## src/rtl/apb_cmd_initiator.sv

```systemverilog
// APB initiator: turns single valid/ready commands into one APB transfer each and
// returns read data / error status on a valid/ready response channel, with bounded wait.
module apb_cmd_initiator #(
    parameter int unsigned TIMEOUT_CYCLES = 16,
    parameter logic [31:0] ERR_DATA       = 32'hBADD_C0DE
) (
    input  logic        clk,
    input  logic        rst_n,
    input  logic        cmd_valid_i,
    output logic        cmd_ready_o,
    input  logic        cmd_write_i,
    input  logic [31:0] cmd_addr_i,
    input  logic [31:0] cmd_wdata_i,
    output logic        rsp_valid_o,
    input  logic        rsp_ready_i,
    output logic [31:0] rsp_rdata_o,
    output logic        rsp_err_o,
    output logic        rsp_timeout_o,
    output logic        psel_o,
    output logic        penable_o,
    output logic        pwrite_o,
    output logic [31:0] paddr_o,
    output logic [31:0] pwdata_o,
    input  logic        pready_i,
    input  logic [31:0] prdata_i,
    input  logic        pslverr_i
);

    typedef enum logic [1:0] {
        S_IDLE   = 2'd0,
        S_SETUP  = 2'd1,
        S_ACCESS = 2'd2,
        S_RESP   = 2'd3
    } state_e;

    localparam int unsigned CW = (TIMEOUT_CYCLES > 32'd1) ? $clog2(TIMEOUT_CYCLES) : 1;
    localparam logic [CW-1:0] CNT_LAST = CW'(TIMEOUT_CYCLES - 32'd1);
    localparam logic [CW-1:0] CNT_MAX  = {CW{1'b1}};

    state_e        state_q, state_d;
    logic [CW-1:0] cnt_q, cnt_d;
    logic          psel_q, psel_d;
    logic          penable_q, penable_d;
    logic          pwrite_q, pwrite_d;
    logic [31:0]   paddr_q, paddr_d;
    logic [31:0]   pwdata_q, pwdata_d;
    logic          rsp_valid_q, rsp_valid_d;
    logic [31:0]   rsp_rdata_q, rsp_rdata_d;
    logic          rsp_err_q, rsp_err_d;
    logic          rsp_timeout_q, rsp_timeout_d;
    logic          timeout_hit_s;

    // pready has priority, so a timeout only fires on a cycle where the responder is still stalling
    assign timeout_hit_s = (TIMEOUT_CYCLES != 32'd0) && (cnt_q == CNT_LAST) && !pready_i;

    // State register
    always_ff @(posedge clk or negedge rst_n) begin
        if (!rst_n) begin
            state_q <= S_IDLE;
        end else begin
            state_q <= state_d;
        end
    end

    // Next-state logic
    always_comb begin
        state_d = state_q;
        case (state_q)
            S_IDLE: begin
                if (cmd_valid_i) state_d = S_SETUP;
                else             state_d = S_IDLE;
            end
            S_SETUP:  state_d = S_ACCESS;
            S_ACCESS: begin
                if (pready_i || timeout_hit_s) state_d = S_RESP;
                else                           state_d = S_ACCESS;
            end
            S_RESP: begin
                if (rsp_ready_i) state_d = S_IDLE;
                else             state_d = S_RESP;
            end
            default: state_d = S_IDLE;
        endcase
    end

    // Output next-values; everything except cmd_ready is registered from these
    always_comb begin
        psel_d        = (state_d == S_SETUP) || (state_d == S_ACCESS);
        penable_d     = (state_d == S_ACCESS);
        rsp_valid_d   = (state_d == S_RESP);
        pwrite_d      = pwrite_q;
        paddr_d       = paddr_q;
        pwdata_d      = pwdata_q;
        cnt_d         = cnt_q;
        rsp_rdata_d   = rsp_rdata_q;
        rsp_err_d     = rsp_err_q;
        rsp_timeout_d = rsp_timeout_q;
        case (state_q)
            S_IDLE: begin
                if (cmd_valid_i) begin
                    pwrite_d = cmd_write_i;
                    paddr_d  = cmd_addr_i;
                    pwdata_d = cmd_wdata_i;
                end else begin
                    pwrite_d = pwrite_q;
                end
            end
            S_SETUP: cnt_d = {CW{1'b0}};
            S_ACCESS: begin
                if (pready_i) begin
                    rsp_rdata_d   = pwrite_q ? 32'h0000_0000 : prdata_i;
                    rsp_err_d     = pslverr_i;
                    rsp_timeout_d = 1'b0;
                end else if (timeout_hit_s) begin
                    rsp_rdata_d   = pwrite_q ? 32'h0000_0000 : ERR_DATA;
                    rsp_err_d     = 1'b1;
                    rsp_timeout_d = 1'b1;
                end else if (cnt_q != CNT_MAX) begin
                    cnt_d = cnt_q + CW'(1);
                end else begin
                    cnt_d = cnt_q;
                end
            end
            S_RESP:  cnt_d = cnt_q;
            default: cnt_d = {CW{1'b0}};
        endcase
    end

    // Output and datapath registers
    always_ff @(posedge clk or negedge rst_n) begin
        if (!rst_n) begin
            cnt_q         <= {CW{1'b0}};
            psel_q        <= 1'b0;
            penable_q     <= 1'b0;
            pwrite_q      <= 1'b0;
            paddr_q       <= 32'h0000_0000;
            pwdata_q      <= 32'h0000_0000;
            rsp_valid_q   <= 1'b0;
            rsp_rdata_q   <= 32'h0000_0000;
            rsp_err_q     <= 1'b0;
            rsp_timeout_q <= 1'b0;
        end else begin
            cnt_q         <= cnt_d;
            psel_q        <= psel_d;
            penable_q     <= penable_d;
            pwrite_q      <= pwrite_d;
            paddr_q       <= paddr_d;
            pwdata_q      <= pwdata_d;
            rsp_valid_q   <= rsp_valid_d;
            rsp_rdata_q   <= rsp_rdata_d;
            rsp_err_q     <= rsp_err_d;
            rsp_timeout_q <= rsp_timeout_d;
        end
    end

    assign cmd_ready_o   = (state_q == S_IDLE);
    assign psel_o        = psel_q;
    assign penable_o     = penable_q;
    assign pwrite_o      = pwrite_q;
    assign paddr_o       = paddr_q;
    assign pwdata_o      = pwdata_q;
    assign rsp_valid_o   = rsp_valid_q;
    assign rsp_rdata_o   = rsp_rdata_q;
    assign rsp_err_o     = rsp_err_q;
    assign rsp_timeout_o = rsp_timeout_q;

endmodule

```

## config.mk

```make
export PLATFORM = ihp-sg13g2
export DESIGN_NAME = apb_cmd_initiator
export DESIGN_NICKNAME = d
export VERILOG_FILES = /design/src/rtl/apb_cmd_initiator.sv
export SDC_FILE = /design/constraint.sdc
export NUM_CORES = 1
export LEC_CHECK = 0
export ABC_AREA = 1
export BUFFER_PORTS_ARGS = -buffer_cell sg13g2_buf_2
export CAP_MARGIN = 0
export CORE_MARGIN = 20
export CORE_UTILIZATION = 52
export CTS_BUF_LIST = sg13g2_buf_16
export DETAILED_ROUTE_END_ITERATION = 12
export MAX_ROUTING_LAYER = Metal4
export PLACE_DENSITY_LB_ADDON = 0.08
export SETUP_SLACK_MARGIN = 0.1
export SLEW_MARGIN = 20
export SYNTH_ARGS = -nofsm -noshare
export SYNTH_HDL_FRONTEND = slang
export SYNTH_SLANG_ARGS = --single-unit
```

## constraint.sdc

```tcl
create_clock -name clk -period 2.1 [get_ports clk]
set_input_delay 0.105 -clock clk [delete_from_list [all_inputs] [get_ports clk]]
set_output_delay 0.105 -clock clk [all_outputs]
set_load 0.01 [all_outputs]
```

Word-level counts from Yosys, hierarchy flattened --
Index checks and enable logic that the tools add are counted.
Storage, ports and cells: register bits 108, bits of input ports 103, output and inout bits 103, logic and storage cells 48
Cells by class: reductions and logical operators 10, add/sub/neg operators 1, multiplexer cells 15, eq/ne operators 11
Operator list (number):
- 32-bit two-way mux | 4
- 4-bit two-way mux | 3
- 2-bit equality test, second input constant | 4
- 2-bit case mux with 4 select lines | 1
- 4-bit case mux with 2 select lines | 1
- 2-bit != test, second input constant | 3
- 1-bit two-way mux | 5
- 4-bit by 1-bit adder with 4-bit output, second input constant | 1
- 2-bit by 1-bit equality test with 1-bit output, second input constant | 2
- 4-bit equality test, second input constant | 1
- 4-bit != test, second input constant | 1
- 2-bit AND reduction | 2
- 4-bit AND reduction | 1
- 2-bit nonzero test | 2
- 2-bit zero test | 1
- 1-bit logical OR | 2
- 2-bit two-way mux | 1
- 1-bit logical AND | 1
- 1-bit zero test | 1

Logic depth before layout (Yosys ltp) --
Gate-level depths: netlist of the first run.
depth after elaboration 7, mapped depth 9

Worst setup path after synthesis of the first run --
No wires, ideal clock.
kind register -> register, from register state_q[1], to register rsp_rdata_q[14] (netlist: rsp_rdata_o[14]), setup time 0.128 ns, arrival time 0.769 ns, stages on the path, launching flop included 9, path slack 1.204 ns, cell sequence dfrbpq_1 -> nand2_2 -> inv_4 -> nand2_2 -> inv_4 -> a21oi_2 -> buf_8 -> buf_16 -> o21ai_1
Between the ends: cells in the longest elaborated chain, start to end 2
Ends and longest elaborated chain:
- start: declaration | line 40 | state_e state_q, state_d;
- start signal: assignment | line 61 | state_q <= state_d;
- 2-bit equality test | line 98 | case (state_q)
- 2-bit AND reduction (no source line)
- end signal: assignment | line 150 | rsp_rdata_q <= rsp_rdata_d;
- end: declaration | line 48 | logic [31:0] rsp_rdata_q, rsp_rdata_d;
No other way between the ends. A chain may end at the register's enable or synchronous reset.

Worst setup path in the final report of the first run --
from register state_q[0], to register rsp_rdata_q[24] (netlist: rsp_rdata_o[24])
Same word-level chain as after synthesis.

==> results of run 1 <==
==> state kept, by name (all words and copies together) (netlist names), 2 cells and up <==
| name | cells |
|---|---|
| paddr_o | 32 |
| pwdata_o | 32 |
| rsp_rdata_o | 32 |
| cnt_q | 4 |
| state_q | 2 |
==> through the flow <==
| step | cell area (um2) | instances | util | setup WS (ps) | hold slack, ps |
|---|---|---|---|---|---|
| 4_1_cts | 10700 | 595 | 0.714 | 784 | 55.3 |
| 3_5_place_dp | 9900 | 574 | 0.661 | 801 | 283 |
| 3_3_place_gp | 9900 | 574 | 0.661 | 861 | 276 |
| 2_1_floorplan | 8010 | 342 | - | 1200 | 202 |
| 5_1_grt | 10700 | 595 | 0.714 | 675 | 44.7 |
| 6_report | 10700 | 595 | 0.714 | 804 | 69.0 |
==> final timing paths <==
path | endpoint | slack (ps) | depth (start not counted)
setup / recovery | rsp_rdata_o[24]$_DFFE_PN0P_ | 800 | 11
hold / removal | rsp_rdata_o[8]$_DFFE_PN0P_ | 70 | 3
setup reg to reg | rsp_rdata_o[24]$_DFFE_PN0P_ | 800 | 11
hold reg to reg | rsp_rdata_o[23]$_DFFE_PN0P_ | 290 | 2
max in group asynchronous | rsp_rdata_o[16]$_DFFE_PN0P_ | 1300 | 4
min in group asynchronous | paddr_o[24]$_DFFE_PN0P_ | 140 | 1
==> report_power, final <==
| group | switching, mW | internal, mW |
|---|---|---|
| registers | 0.307 | 4.09 |
| logic | 0.975 | 1.06 |
| clock network | 0.553 | 1.17 |
==> layout make-up <==
class	instances	share of cell area
flip-flops and latches	108	0.495
multi-input cells	203	0.218
repair buffers	251	0.205
clock buffers	17	0.0721
inverters	12	0.00763
clock inverters	4	0.00204
==> kinds of logic (layout without fill, tap and decap cells) <==
logic type | Yosys count | after routing | share of synthesized area
buffers and inverters | 31 | 284 | 0.0482
muxes | 64 | 64 | 0.145
and+or+nand+nor | 83 | 83 | 0.0820
AOI/OAI and AO/OA | 56 | 56 | 0.0647
DFF | 108 | 108 | 0.660
==> synth_stat cells <==
cell type	n	area, um2
a21o_1	1	12.7
a21oi_1	2	18.1
a21oi_2	1	14.5
a22oi_1	1	10.8
buf_1	4	29.0
buf_16	3	136
buf_2	8	72.6
buf_4	3	43.5
buf_8	1	23.6
dfrbpq_1	108	5290
inv_1	9	49.0
inv_4	3	32.7
mux2_1	64	1160
nand2_1	59	428
nand2_2	4	43.5
nand2b_1	2	18.1
nand3_1	5	45.4
nand4_1	1	10.9
nor2_1	6	43.5
nor2_2	1	10.9
nor2b_2	1	12.7
nor3_1	3	27.2
nor3_2	1	16.3
o21ai_1	51	463
==> worst max-delay path: cells and delay by family (launching register included) <==
kind,cells,cell delay [ps]
buf+inv,6,630
flops,1,230
simple gates,3,190
compound gates,2,110
==> routing by layer <==
metal   vias up  global-route usage  wire [um]
Metal1     1754                   -          -
Metal2     1433               0.215       9100
Metal3       26               0.138       7730
Metal4        0                   0        186
Metal5        -                   -          0
==> out/results.tsv, run 1 <==
metric	value	unit
status	finished, violations left	
failed_checks	max-fanout violations	
cts-hold-fix-buffers	0	
nNetsFinal	696	
antenna_cells	0	
final_common_cell	buf_2	
grt_pass1_vias	3603	
maxCapViolCount	0	
netlist_instances	342	
cpPeakStageDelay	230	ps
fin_tns_setup	0	ps
dp_hpwl	14200	um
ant_nets	0	
drive_gt1_frac	0.393	
port_buffers	205	
drc	0	
wire_per_inst	28.6	um
clk_latency	210	ps
synth_seq_area_share	0.660	
synth_fp_nets	445	
vdd_drop_max	7.60	mV
crit_slowest_cell	dfrbpq_1	
drt_iter0_markers	115	
cp.required	2180	ps
start_util	0.535	
grt_use_total	0.119	
dieWidth	164	um
final.period_utilization	0.617	
regArea	5290	um2
vias_per_cell	5.40	
gr-total-overflow	0	
cts_tree	done	
num_vias	3213	
cts_root_buffer	buf_16	
final_cell_mix	buf_2, dfrbpq_1, mux2_1	
grt_pass1_wl	25400	um
hold_violations	0	
p_per_area	762	nW/um2
r2r-start	state_q[0]$_DFF_PN0_	
skew	8.74	ps
power	8.15	mW
crit_chain	inv_4 > nand2_2 > inv_4 > nand2_2 > inv_4 > a21oi_2 > buf_1 > buf_1 > buf_1 > nand2_1 > o21ai_1	
cts_buffers	17	
multi_input_area	2340	um2
die_height	164	um
cts_setup_buffers	0	
grt_max_degree	17	
clk_pin_slew_worst_paths	30	ps
wirelength	17000	um
final_max_slew_viol_count	0	
core_area	15000	um2
gp_congestion	0.711	
nWellTaps	0	
period_minus_slack	1300	ps
critical_path_class	flop to flop	
htree_num_levels	4	
rsz0062_at_grt	false	
ios	206	
min_path_type	input port to flop	
synth_cell_types	24	
area_growth	33.5	%
startpoint	state_q[0]$_DFF_PN0_	
cts_sinks	108	
ys_ff_latch	108	
crit_fanout	8	
endpoint_kind	flop	
clockBufferDepth	2	
ys_warn_count	1	
drv_fanout	1	
antenna_found_initial	0	
arrival	1380	ps
die-area	26900	um2
relSlewSlack	0.904	
leakage	359	nW
tightestPinTransition	240	ps
rows	32	
firstDrtPassIters	4	
synth_area	8010	um2
clock.fmax	771	MHz
min_from	prdata_i[8]	
synth_area_per_cell	23.4	um2
n_fill_cell	641	
cts_resized	0	
start_kind	flop	
setup_viol	0	
No activity file was read; power rests on OpenSTA's default activity.
==> run 2: changes to the inputs <==
Settings changed: CORE_UTILIZATION 52 to 49.
Clock period 2.1 ns to 1.3 ns, I/O delays scaled along.
==> run 2 against run 1 <==
Compared with the run above:
- the flow still finishes with violations (max-fanout violations)
- setup slack worse by 600 ps
- final cell count is 1.2% higher
- fmax is 18% higher
- register-to-register slack worse by 600 ps
- sequential cell count stayed put
- utilization is 3.4 points lower
- critical path type unchanged
==> out/results.tsv, run 2 (synthesis results as in run 1) <==
metric	value	unit
status	finished, violations left	
failed_checks	max-fanout violations	
grt_pass1_wl	25200	um
area_growth	35.2	%
dp_hpwl	14100	um
rows	33	
final.period_utilization	0.843	
wire_per_inst	28.2	um
maxCapViolCount	0	
r2r_end	rsp_rdata_o[20]$_DFFE_PN0P_	
clock.fmax	913	MHz
num_vias	3238	
wirelength	17000	um
r2r-start	state_q[0]$_DFF_PN0_	
layout.cells.non_filler	602	
antenna_found_initial	0	
arrival	1170	ps
drv_fanout	1	
core_area	15900	um2
gr-total-overflow	0	
cts_tree	done	
grt_pass1_vias	3559	
ios	206	
cp.required	1380	ps
reg2reg_slack	200	ps
crit_fanout	8	
vias_per_cell	5.38	
vdd_drop_max	12.7	mV
fin_tns_setup	0	ps
cts_root_buffer	buf_16	
endpoint_kind	flop	
period_minus_slack	1100	ps
swShare	0.225	
drt_iter0_markers	129	
pwr-share-seq	0.536	
intPower	10.3	mW
setup_viol	0	
drc	0	
grt_max_degree	17	
clk_latency	210	ps
start_kind	flop	
p_comb_frac	0.252	
cts_sinks	108	
final_common_cell	buf_2	
rsz0062_at_grt	true	
nNetsFinal	703	
htree_num_levels	4	
skew	3.10	ps
rr_worst_depth	10	
dieWidth	168	um
nWellTaps	0	
hold_violations	0	
die-area	28200	um2
firstDrtPassIters	4	
final_max_slew_viol_count	0	
critical_path_class	flop to flop	
critical_path.endpoint	rsp_rdata_o[20]$_DFFE_PN0P_	
grt_use_total	0.112	
die_height	168	um
cts_buffers	17	
dp.cells	581	
drive_gt1_frac	0.420	
gp_congestion	0.723	
leakage	409	nW
relSlewSlack	0.896	
ant_nets	0	
antenna_cells	0	
clockBufferDepth	2	
start_util	0.503	
clkPwrFrac	0.212	
tightestPinTransition	260	ps
port_buffers	205	
p_per_area	1220	nW/um2
clk_pin_slew_worst_paths	30	ps
switchingPower	2.98	mW
startpoint	state_q[0]$_DFF_PN0_	
final_cell_mix	buf_2, dfrbpq_1, mux2_1	
min_path_type	input port to flop	
[run 2: stage by stage]
step	hold WS, ps	worst slack [ps]	total power, mW	area (um2)	util
after floorplan	162	404	8.87	8010	-
after global placement	240	197	10.4	10000	0.630
after detailed placement	244	161	10.5	10000	0.630
after CTS	14.8	153	13.4	10800	0.680
after global routing	14.8	87.2	13.8	10800	0.680
final	31.9	204	13.2	10800	0.680
[run 2: how the worst min path moves through the flow]
stage,startpoint,slack (ps),cells after the start,endpoint
floorplan,rst_n,160,0,cnt_q[0]$_DFFE_PN0P_
global placement,prdata_i[17],240,3,rsp_rdata_o[17]$_DFFE_PN0P_
detailed placement,prdata_i[17],240,3,rsp_rdata_o[17]$_DFFE_PN0P_
CTS,prdata_i[13],10,3,rsp_rdata_o[13]$_DFFE_PN0P_
global route,prdata_i[24],10,3,rsp_rdata_o[24]$_DFFE_PN0P_
finish,prdata_i[30],30,3,rsp_rdata_o[30]$_DFFE_PN0P_
[run 2: worst max-delay path, cell delays in order, from the launching register on]
cell	delay, ps
dfrbpq_1	230
inv_4	40
nand2_2	60
inv_4	40
nand2_2	50
inv_4	40
a21oi_2	90
buf_1	160
buf_2	150
nand2_1	60
o21ai_1	40
[run 2: what timing repair did]
action	4_1_cts	5_1_grt
endpoints found under the setup margin	0	17
setup buffers	0	0
resized for setup	0	5
endpoints found under the hold margin	0	0
hold buffers	0	0
[run 2: routing by layer]
metal   track usage  wire length [um]  vias up
Metal1            -                 -     1762
Metal2        0.198              9140     1466
Metal3        0.131              7820       10
Metal4            0                43        0
Metal5            -                 0        -
[run 2: cell type report]
class / count / area (um2)
Clock inverter: 4 / 21.8
Clock buffer: 17 / 771
Fill cell: 728 / 5090
Inverter: 12 / 81.6
Multi-Input combinational cell: 203 / 2340
Timing Repair Buffer: 258 / 2330
Sequential cell: 108 / 5290
[run 2: power groups by stage]
stage                     Combinational (mW)  Sequential (mW)  Clock, mW
after floorplan                         1.52             7.35          0
after global placement                  3.32             7.12          0
after detailed placement                3.38             7.15          0
after CTS                               3.39             7.13       2.85
after global routing                    3.64             7.24       2.95
final                                   3.34             7.10       2.81
==> run 3: changes to the inputs <==
Settings changed: CORE_UTILIZATION 49 to 44.
Clock period 1.3 ns to 0.9 ns, I/O delays scaled along.
==> run 3 against run 2 <==
Compared with the run above:
- sequential cell count unchanged
- critical path type unchanged
- clock power up 49%
- the flow finishes with violations (max-fanout violations, negative setup slack)
- register-to-register slack worse by 260 ps
- setup slack worse by 260 ps
- sequential power up 45%
==> out/results.tsv, run 3 (synthesis results as in run 1) <==
metric	value	unit
clock.fmax	1050	MHz
ant_nets	0	
clk_pin_slew_worst_paths	30	ps
dr_wl_metal4	107	um
arrival	1040	ps
design_area	12200	um2
nNetsFinal	752	
timing.hold.ws	22.1	ps
ios	206	
final_cell_mix	buf_2, dfrbpq_1, mux2_1	
maxCapViolCount	0	
multi_input_area	2460	um2
drive_gt1_frac	0.487	
pre_cts_slack	-38.3	ps
final_max_slew_viol_count	0	
num_vias	3483	
clk_latency	220	ps
start_kind	flop	
grt_pass1_vias	3810	
cp.required	990	ps
status	finished, violations left	
grt_pass1_wl	27800	um
endpoint_kind	flop	
cts_root_buffer	buf_16	
hold_violations	0	
rsz0062_at_grt	true	
min_path_type	input port to flop	
cts_buffers	17	
drc	0	
regArea	5300	um2
cts_tree	done	
dieWidth	175	um
gr-total-overflow	0	
htree_num_levels	4	
metal2Wirelength	10400	um
nWellTaps	0	
drt_iter0_markers	117	
die_height	175	um
rows	34	
core_area	17300	um2
relSlewSlack	0.917	
failed_checks	max-fanout violations, negative setup slack	
area_growth	52.1	%
cts_sinks	108	
start_util	0.464	
wirelength	18800	um
dp_hpwl	14900	um
drv_fanout	1	
clockBufferDepth	2	
setup_ws	-52.3	ps
die-area	30600	um2
leakage	434	nW
antenna_found_initial	0	
port_buffers	205	
final_common_cell	buf_2	
antenna_cells	0	
setup_viol	47	
dr_wl_metal3	8370	um
tightestPinTransition	207	ps
critical_path_class	flop to flop	
fin_tns_setup	-633	ps
crit_fanout	6	
period_minus_slack	952	ps
n_fill_cell	773	
final.period_utilization	1.06	
skew	6.70	ps
vias_per_cell	5.27	
firstDrtPassIters	6	
p_per_area	1690	nW/um2
gp_congestion	0.721	
grt_max_degree	17	
wire_per_inst	28.5	um
vdd_drop_max	30.4	mV
grt_use_total	0.113	
power	20.7	mW
placed_area	10300	um2
run 3: where the power goes:
| part | switching (mW) | internal [mW] |
|---|---|---|
| clock network | 1.41 | 2.77 |
| logic | 2.59 | 3.58 |
| registers | 0.756 | 9.55 |
| total | 4.76 | 15.9 |
run 3: worst paths after layout:
kind	startpoint	endpoint	slack, ps	cells past startpoint
setup / recovery	state_q[0]$_DFF_PN0_	rsp_rdata_o[1]$_DFFE_PN0P_	-50	10
hold / removal	prdata_i[26]	rsp_rdata_o[26]$_DFFE_PN0P_	20	3
setup reg to reg	state_q[0]$_DFF_PN0_	rsp_rdata_o[1]$_DFFE_PN0P_	-50	10
hold reg to reg	rsp_rdata_o[5]$_DFFE_PN0P_	rsp_rdata_o[5]$_DFFE_PN0P_	290	2
max in group asynchronous	rst_n	state_q[1]$_DFF_PN0_	430	3
min in group asynchronous	rst_n	pwdata_o[21]$_DFFE_PN0P_	90	1
run 3: cell type report:
type | instances | area share
sequential | 108 | 0.435
timing repair buffer | 307 | 0.287
multi-input combinational | 203 | 0.202
clock buffer | 17 | 0.0633
inverter | 12 | 0.00700
clock inverter | 14 | 0.00625
run 3: critical path, stage by stage, from the launching register on:
cell      delay (ps)
dfrbpq_2         200
inv_4             30
nand2_2           50
inv_4             40
nand2_2           40
inv_4             30
a21oi_2          130
buf_8            130
buf_2             80
nand2_1           60
o21ai_1           40
run 3: metrics by stage:
| step | util | std cells |
|---|---|---|
| after CTS | 0.690 | 653 |
| after global placement | 0.599 | 597 |
| after detailed placement | 0.599 | 597 |
| after global routing | 0.706 | 661 |
| after floorplan | - | 342 |
| final | 0.706 | 661 |
run 3: layer usage:
| layer | part of all wire | track usage |
|---|---|---|
| Metal3 | 0.44 | 0.131 |
| Metal2 | 0.55 | 0.204 |
| Metal5 | 0 | - |
| Metal4 | 0.0057 | 0 |
run 3: timing repair:
action | in CTS | in global routing
setup endpoints to repair | 104 | 108
hold endpoints to repair | 7 | 4
cloned | 0 | 0
hold buffers | 7 | 4
gates resized for setup | 53 | 26
pin swaps | 5 | 3
setup buffers | 18 | 4
